### src/rtl/fifo_drain_ctrl_pkg.sv
// Shared defaults and types for the FIFO read-side drain controller.
// The skid-buffer occupancy encoding is shared by the buffer and the pop-issue logic.
package fifo_drain_ctrl_pkg;

    localparam int unsigned WIDTH_DEF     = 8;
    localparam int unsigned FRAME_LEN_DEF = 4;
    localparam int unsigned CNT_W_DEF     = 16;

    typedef enum logic [1:0] {
        OCC_EMPTY = 2'd0,
        OCC_ONE   = 2'd1,
        OCC_FULL  = 2'd2
    } occ_t;

    // The frame counter needs at least one bit, even when every word closes a frame.
    function automatic int unsigned frame_cnt_w(input int unsigned frame_len);
        return (frame_len > 1) ? $clog2(frame_len) : 1;
    endfunction

endpackage

### src/rtl/fifo_drain_ctrl_skid_buf2.sv
// Two-entry {data,last} output buffer; the head entry drives the stream directly.
// A push and a pop may share a cycle whenever the buffer is non-empty.
module fifo_drain_ctrl_skid_buf2
    import fifo_drain_ctrl_pkg::*;
#(
    parameter int unsigned WIDTH = WIDTH_DEF
) (
    input  logic             clk_i,
    input  logic             rst_i,
    input  logic             push,
    input  logic [WIDTH-1:0] push_data,
    input  logic             push_last,
    input  logic             pop,
    output logic [WIDTH-1:0] head_data,
    output logic             head_last,
    output logic [1:0]       occ
);

    occ_t             occ_q;
    logic [WIDTH-1:0] head_data_q;
    logic             head_last_q;
    logic [WIDTH-1:0] tail_data_q;
    logic             tail_last_q;

    // NOTE: state uses <= so every register sees pre-edge values whatever the statement order;
    // the data registers are reset too so the stream data port reads zero out of reset.
    always_ff @(posedge clk_i) begin
        if (rst_i) begin
            occ_q       <= OCC_EMPTY;
            head_data_q <= '0;
            head_last_q <= 1'b0;
            tail_data_q <= '0;
            tail_last_q <= 1'b0;
        end else begin
            unique case (occ_q)
                OCC_EMPTY: begin
                    if (push) begin
                        head_data_q <= push_data;
                        head_last_q <= push_last;
                        occ_q       <= OCC_ONE;
                    end
                end
                OCC_ONE: begin
                    if (push && pop) begin
                        head_data_q <= push_data;
                        head_last_q <= push_last;
                    end else if (push) begin
                        tail_data_q <= push_data;
                        tail_last_q <= push_last;
                        occ_q       <= OCC_FULL;
                    end else if (pop) begin
                        occ_q <= OCC_EMPTY;
                    end
                end
                OCC_FULL: begin
                    if (pop) begin
                        head_data_q <= tail_data_q;
                        head_last_q <= tail_last_q;
                        if (push) begin
                            tail_data_q <= push_data;
                            tail_last_q <= push_last;
                        end else begin
                            occ_q <= OCC_ONE;
                        end
                    end
                end
                default: occ_q <= OCC_EMPTY;
            endcase
        end
    end

    // The issue logic never lets a third word arrive while both entries are held.
    overflow_a: assert property (@(posedge clk_i) disable iff (rst_i)
        !(push && !pop && occ_q == OCC_FULL));

    assign head_data = head_data_q;
    assign head_last = head_last_q;
    assign occ       = occ_q;

endmodule

### src/rtl/fifo_drain_ctrl.sv
// Read-side controller for the synchronous FIFO: issues pops, absorbs the one-cycle read
// latency in a two-entry buffer and presents a bubble-free valid/ready stream with framing.
module fifo_drain_ctrl
    import fifo_drain_ctrl_pkg::*;
#(
    parameter int unsigned WIDTH     = WIDTH_DEF,
    parameter int unsigned FRAME_LEN = FRAME_LEN_DEF,
    parameter int unsigned CNT_W     = CNT_W_DEF
) (
    input  logic             clk_i,
    input  logic             rst_i,
    input  logic [WIDTH-1:0] fifo_rdata_i,
    input  logic             fifo_empty_i,
    input  logic             fifo_rd_error_i,
    output logic             fifo_rd_en_o,
    input  logic             en_i,
    output logic [WIDTH-1:0] m_data_o,
    output logic             m_valid_o,
    input  logic             m_ready_i,
    output logic             m_last_o,
    output logic             busy_o,
    output logic             proto_err_o,
    output logic [CNT_W-1:0] word_cnt_o
);

    localparam int unsigned     FC_W    = frame_cnt_w(FRAME_LEN);
    localparam logic [FC_W-1:0] FC_LAST = FC_W'(FRAME_LEN - 1);

    logic            inflight_q;
    logic [FC_W-1:0] frame_cnt_q;
    logic            frame_last;
    logic [1:0]      occ;
    logic            pop_out;
    logic            room;

    assign pop_out    = m_valid_o & m_ready_i;
    assign frame_last = (frame_cnt_q == FC_LAST);

    // Room means buffered plus in-flight words stay below two; a same-cycle pop frees a slot.
    assign room         = (occ == OCC_EMPTY) | ((occ == OCC_ONE) & ~inflight_q);
    assign fifo_rd_en_o = en_i & ~fifo_empty_i & ~rst_i & (room | pop_out);

    assign m_valid_o = (occ != OCC_EMPTY);
    assign busy_o    = m_valid_o | inflight_q;

    fifo_drain_ctrl_skid_buf2 #(
        .WIDTH (WIDTH)
    ) u_buf (
        .clk_i     (clk_i),
        .rst_i     (rst_i),
        .push      (inflight_q),
        .push_data (fifo_rdata_i),
        .push_last (frame_last),
        .pop       (pop_out),
        .head_data (m_data_o),
        .head_last (m_last_o),
        .occ       (occ)
    );

    always_ff @(posedge clk_i) begin
        if (rst_i) begin
            inflight_q  <= 1'b0;
            frame_cnt_q <= '0;
            word_cnt_o  <= '0;
            proto_err_o <= 1'b0;
        end else begin
            inflight_q <= fifo_rd_en_o;
            if (inflight_q) begin
                frame_cnt_q <= frame_last ? '0 : frame_cnt_q + FC_W'(1);
            end
            if (pop_out) begin
                word_cnt_o <= word_cnt_o + CNT_W'(1);
            end
            if (fifo_rd_error_i) begin
                proto_err_o <= 1'b1;
            end
        end
    end

endmodule

### config.mk
export PLATFORM = asap7
export DESIGN_NAME = fifo_drain_ctrl
export DESIGN_NICKNAME = d
export VERILOG_FILES = /design/src/rtl/fifo_drain_ctrl_pkg.sv /design/src/rtl/fifo_drain_ctrl_skid_buf2.sv /design/src/rtl/fifo_drain_ctrl.sv
export SDC_FILE = /design/constraint.sdc
export NUM_CORES = 1
export LEC_CHECK = 0
export BUFFER_PORTS_ARGS = -buffer_cell BUFx4_ASAP7_75t_R
export CAP_MARGIN = 20
export CELL_PAD_IN_SITES_DETAIL_PLACEMENT = 0
export CELL_PAD_IN_SITES_GLOBAL_PLACEMENT = 2
export CORE_MARGIN = 1
export CORE_UTILIZATION = 36
export CORNER = WC
export CTS_CLUSTER_DIAMETER = 5
export DETAILED_ROUTE_END_ITERATION = 8
export GPL_TIMING_DRIVEN = 0
export PLACE_DENSITY = 0.83
export SKIP_LAST_GASP = 1
export SLEW_MARGIN = 40
export SYNTH_ARGS = -nofsm -noshare
export SYNTH_HDL_FRONTEND = slang
export SYNTH_SLANG_ARGS = --single-unit
### constraint.sdc
# times in ps, capacitances in fF
create_clock -name clk_i -period 500 [get_ports clk_i]
set_clock_uncertainty 5 [all_clocks]
set_input_delay 75 -clock clk_i [delete_from_list [all_inputs] [get_ports clk_i]]
set_output_delay 75 -clock clk_i [all_outputs]
set_load 0.5 [all_outputs]
[Word-level counts from Yosys, hierarchy flattened]
Index checks and enable logic that the tools add are counted.
Word-level totals
  flip-flop bits (word level): 40
  latch bits: 0
  bits in writable memories: 0
  ROM bits: 0
  bits of input ports: 14
  memories kept: 0
Operators by class
  $add $sub $neg: 2
  $mul: 0
  div/mod/pow operators: 0
  order comparisons: 0
  eq/ne operators: 9
  shifts and indexed selects: 0
  mux-type cells: 24
  bitwise gates (word level): 11
  reduce and logical (&&, ||, !) cells: 8
Operator list (count)
  8-bit 2-to-1 mux: 6
  8-bit one-hot mux with 3 select lines: 1
  16-bit by 1-bit adder with 16-bit output (second input constant): 1
  8-bit one-hot mux with 2 select lines: 1
  2-bit 2-to-1 mux: 7
  2-bit inequality test (second input constant): 4
  1-bit 2-to-1 mux: 6
  2-bit one-hot mux with 3 select lines: 1
  1-bit AND: 5
  5-bit AND reduction: 1
  2-bit equality test (second input constant): 2
  4-bit AND reduction: 1
  2-bit nonzero test: 2
  3-bit inequality test (second input constant): 1
  1-bit inverter: 3
  1-bit bitwise OR: 3
  1-bit one-hot mux with 3 select lines: 1
  3-bit AND reduction: 1
  3-bit nonzero test: 1
  2-bit by 1-bit adder with 2-bit output (second input constant): 1
  2-bit by 1-bit equality test with 1-bit output (second input constant): 1
  2-bit logical NOT: 1
  2-bit by 1-bit inequality test with 1-bit output (second input constant): 1
  1-bit one-hot mux with 2 select lines: 1
  1-bit logical AND: 1

[Longest topological paths before layout]
  word-level depth: 6
  depth in mapped cells: 7

[Modules after synthesis]
A second synthesis with hierarchy kept.
Second synthesis, totals
  cells, all modules: 240
  area total of the unflattened synthesis: 30.472 µm²
By module, submodules not included
  fifo_drain_ctrl_skid_buf2: times used 1, cells an instance 121, area an instance 15.586 µm², sequential area each 5.832 µm²
  fifo_drain_ctrl: times used 1, cells an instance 119, area an instance 14.886 µm², sequential area each 5.832 µm²

[Worst setup path before layout]
No wires, ideal clock.
  path kind: register to register
  start point: reg word_cnt_o[8]
  end point: reg word_cnt_o[14]
  library setup time: 30.0 ps
  arrival time: 382.3 ps
  data required time: 465.0 ps
  setup slack: 82.7 ps
  stages on the path, launching flop included: 6
  path buffers: 1
  path through: DFFHQNx1 OR5x1 OR5x1 BUFx6f OR5x1 AOI21x1
Between the ends
  cells in the longest elaborated chain, start to end: 1
Ends and longest elaborated chain
  from (decl): line fifo_drain_ctrl.sv:23  | output logic [CNT_W-1:0] word_cnt_o
  from (signal assigned): line fifo_drain_ctrl.sv:72  | word_cnt_o <= word_cnt_o + CNT_W'(1);
  16-bit by 1-bit adder with 16-bit output: line fifo_drain_ctrl.sv:72
Every way passes these cells.
A chain may end at the register's enable or synchronous reset.

[Final worst setup path]
  start point: reg u_buf.occ_q[0] (netlist: u_buf.occ[0])
  end point: out fifo_rd_en_o
Between the ends
  cells in the longest elaborated chain, start to end: 5
  elaborated cells on any way between the ends: 8
Ends and longest elaborated chain
  from (decl): line fifo_drain_ctrl_skid_buf2.sv:19  | occ_t occ_q;
  from (signal assigned): line fifo_drain_ctrl_skid_buf2.sv:29  | occ_q <= OCC_EMPTY;
  from (signal assigned): line fifo_drain_ctrl_skid_buf2.sv:40  | occ_q <= OCC_ONE;
  from (signal assigned): line fifo_drain_ctrl_skid_buf2.sv:50  | occ_q <= OCC_FULL;
  2-bit by 1-bit equality test with 1-bit output: line fifo_drain_ctrl.sv:40  | assign room = (occ == OCC_EMPTY) | ((occ == OCC_ONE) & ~inflight_q);
  1-bit AND: line fifo_drain_ctrl.sv:40
  1-bit bitwise OR: line fifo_drain_ctrl.sv:40
  1-bit bitwise OR (*): line fifo_drain_ctrl.sv:41  | assign fifo_rd_en_o = en_i & ~fifo_empty_i & ~rst_i & (room | pop_out);
  1-bit AND (*): line fifo_drain_ctrl.sv:41
  to (decl): line fifo_drain_ctrl.sv:15  | output logic fifo_rd_en_o,
Every way passes the cells marked *; elsewhere a longest branch is shown, timed or not.

==> results.md <==
* Crit path DAT at 378 ps
* Initial core utilization at 36.9%
* Detailed Place HPWL at 417 µm
* Pwr Density at 3550 mW/mm²
* Placed insts at 341
* Number of buffers created by CTS at 5
* Initial DRC count at 105
* FMAX at 2180 MHz
* First-pass DRT Iterations at 4
* Reg2reg start: u_buf.occ[0]
* Vias per cell at 6.40
* Vias in the first global route at 2005
* Flops & latches, synth at 40
* DRT antenna net count at 0
* Buffer count from post-CTS setup fixing at 0
* CP Capture Type: output port
* Fin cells at 347
* Die width at 11.1 µm
* Final-report setup violation count at 0
* Clock Latency Late Sink at 78 ps
* Mapped Cells at 233
* Total power at 0.129 mW
* Pre-CTS setup slack at 69.6 ps
* Switching share of power at 23.4%
* WL M3 at 248 µm
* Hold depth at 3
* Leading area contributor after synthesis: DFFHQNx1
* Outcome: completed
* Net switching power at 0.0303 mW
* Core footprint at 80.4 µm²
* WHS at 27.1 ps
* Reg2reg setup slack at 62 ps
* Critical R2R Capture: word_cnt_o[14]
* Ys Warns at 1
* Gp weighted congestion at 0.521
* Worst hold start: rst_i
* Least-Margin Pin Slew at 107 ps
* Leakage Power at 537 nW
* Cell Area, Placed at 35.9 µm²
* Die Ht at 11.1 µm
* Clock transition at path regs at 57 ps
* # DRC at 0
* Gr usage total at 5.82%
* Cell-internal power at 0.0987 mW
* CTS Hold Buffers Added at 0
* RSZ-0062 raised after global routing: no
* I/O Buffers at 42
* Min-Delay Path Class: primary input to flop
* Reg power frac at 59.0%
* CP Class: flop to output port
* Sequential share of the synthesized area at 39.3%
* Top cells by area, synth: DFFHQNx1 39%, INVx1 5.9%, OR3x1 5.6%, OA211x2 5.5%, AOI211x1 5.3%
* P&R area growth vs syn at 22.8%
* M2 Wirelength at 254 µm
* Final setup TNS at 0 ps
* Post-Syn Area at 29.7 µm²
* Num ports at 43
* Synthesized net count at 247
* ANT cells at 0
* Global-route wire length before repair at 929 µm
* Maximum VDD drop at 0.00115 V
* Avg WL per Cell at 1.65 µm
* Routed wire length at 573 µm
* Syn avg cell area at 0.127 µm²
* Clock share of power at 30.5%
* Post-synth top area share at 39.3%
* Max cap viols at 0
* Post-route clock period utilization at 91.7%
* Layout fillers at 436
* Die ar. at 123 µm²
* Root Driver: BUFx2
* Minimum clock period at 458 ps
* Slew HR at 66.6%
* Worst Slack Setup Final at 41.6 ps
* Largest net degree at the start of global routing at 12
* CP Launch Type: flop
* Clk sinks at 40
* Fin. max-slew vios at 0
* Highest Signal Layer: M5
* Critical Path RT at 420 ps
* Worst R2R Path Depth at 6
* Comb power frac at 10.5%
* H-tree depth at 2
* NumNets Final at 295
* TritonCTS clock tree: done
* Post-synthesis cell type count at 25
* Max clock buf depth at 2
* Post-CTS sizing at 0
* DR vias at 2221
* Final Hold Vio Count at 0
* M4 WL at 47 µm
* Worst-path fanout max at 16
* WHS Endpoint: word_cnt_o[11]
* Final instance area at 36.5 µm²
* Layout Utilization at 45.4%
* GR Overflow Total at 0
* Share of cells above drive strength 1 at 37.0%
* # rows at 33
==> cell usage in the layout (no fill, tap or decap) <==
cell      synthesis  final
BUFx3             4      4
OR3x1            19     19
OR4x2             1      1
OA211x2          14     14
XOR2x2            1      1
OAI21x1          11     11
OA21x2            4      4
AND2x2            8      8
AO221x1           8      8
AOI211x1          9      9
AND3x1           17     17
OR5x1             6      6
DFFHQNx1         40     40
NOR2x1            3      3
BUFx10            0      1
AO21x1            4      4
BUFx4             0     42
OR2x2             3      3
AOI21x1          11     11
NAND2x1           6      6
XNOR2x2           4      4
AND3x2            1      1
INVx1            40     40
BUFx6f            1      1
BUFx2            14     19
OR4x1             3      3
OR5x2             1      1
==> sequential cells by signal, indices dropped and copies added (netlist names) <==
| signal | cells |
|---|---|
| inflight_q | 1 |
| word_cnt_o | 16 |
| frame_cnt_q | 2 |
| u_buf.tail_last_q | 1 |
| u_buf.tail_data_q | 8 |
| u_buf.occ | 2 |
| proto_err_o | 1 |
| u_buf.head_last | 1 |
| u_buf.head_data | 8 |
==> cell families after synthesis <==
logic type      count (synthesis)  share of synthesized area (%)
xor+xnor                        5                           2.70
simple gates                   68                           21.1
buf+inv                        59                           11.0
flops                          40                           39.3
compound gates                 61                           25.9
==> worst max-delay path by stage <==
stage / to / depth (start not counted) / slack [ps] / startpoint
after floorplan: word_cnt_o[14] / 5 / 83 / word_cnt_o[8]
after global placement: word_cnt_o[14] / 5 / 69 / word_cnt_o[8]
after detailed placement: word_cnt_o[14] / 5 / 70 / word_cnt_o[8]
after CTS: fifo_rd_en_o / 6 / 0.6 / u_buf.occ[0]
after global routing: fifo_rd_en_o / 5 / 25 / u_buf.occ[0]
final: fifo_rd_en_o / 5 / 42 / u_buf.occ[0]
==> cell usage after synthesis <==
library cell  instances
AOI21x1              11
OR4x1                 3
BUFx2                14
BUFx6f                1
OA21x2                4
AO221x1               8
AND2x2                8
XNOR2x2               4
OR3x1                19
OR2x2                 3
INVx1                40
AO21x1                4
OR4x2                 1
OR5x2                 1
DFFHQNx1             40
AOI211x1              9
NAND2x1               6
OR5x1                 6
AND3x1               17
NOR2x1                3
BUFx3                 4
OA211x2              14
XOR2x2                1
AND3x2                1
OAI21x1              11
==> power groups by stage <==
stage	logic [mW]	clock network (mW)	registers (mW)
floorplan	0.00814	0	0.0796
global placement	0.0138	0	0.0797
detailed placement	0.0138	0	0.0797
CTS	0.0138	0.0402	0.0764
global route	0.0144	0.0422	0.0765
finish	0.0136	0.0395	0.0764
==> layer usage <==
metal / track usage, % / vias to the layer above
M3: 10.0 / 111
M2: 14.2 / 1183
M6: 0 / 0
M5: 2.12 / 0
M1: - / 900
M7: 0 / -
M4: 2.40 / 27
==> critical path, stage by stage (launching register included) <==
cell	delay (ps)
DFFHQNx1	84
BUFx3	51
OA21x2	48
OA211x2	48
BUFx2	30
BUFx4	38
==> area by class of cell <==
class / instances / area, µm² / share of cell area (%)
multi-input combinational: 134 / 14.8 / 40.5
sequential: 40 / 11.7 / 32.0
timing repair buffer: 42 / 4.29 / 11.8
tap: 66 / 1.92 / 5.28
inverter: 40 / 1.75 / 4.80
buffer: 18 / 1.44 / 3.96
clock buffer: 7 / 0.642 / 1.76
Power figures use the tool's default switching activity.
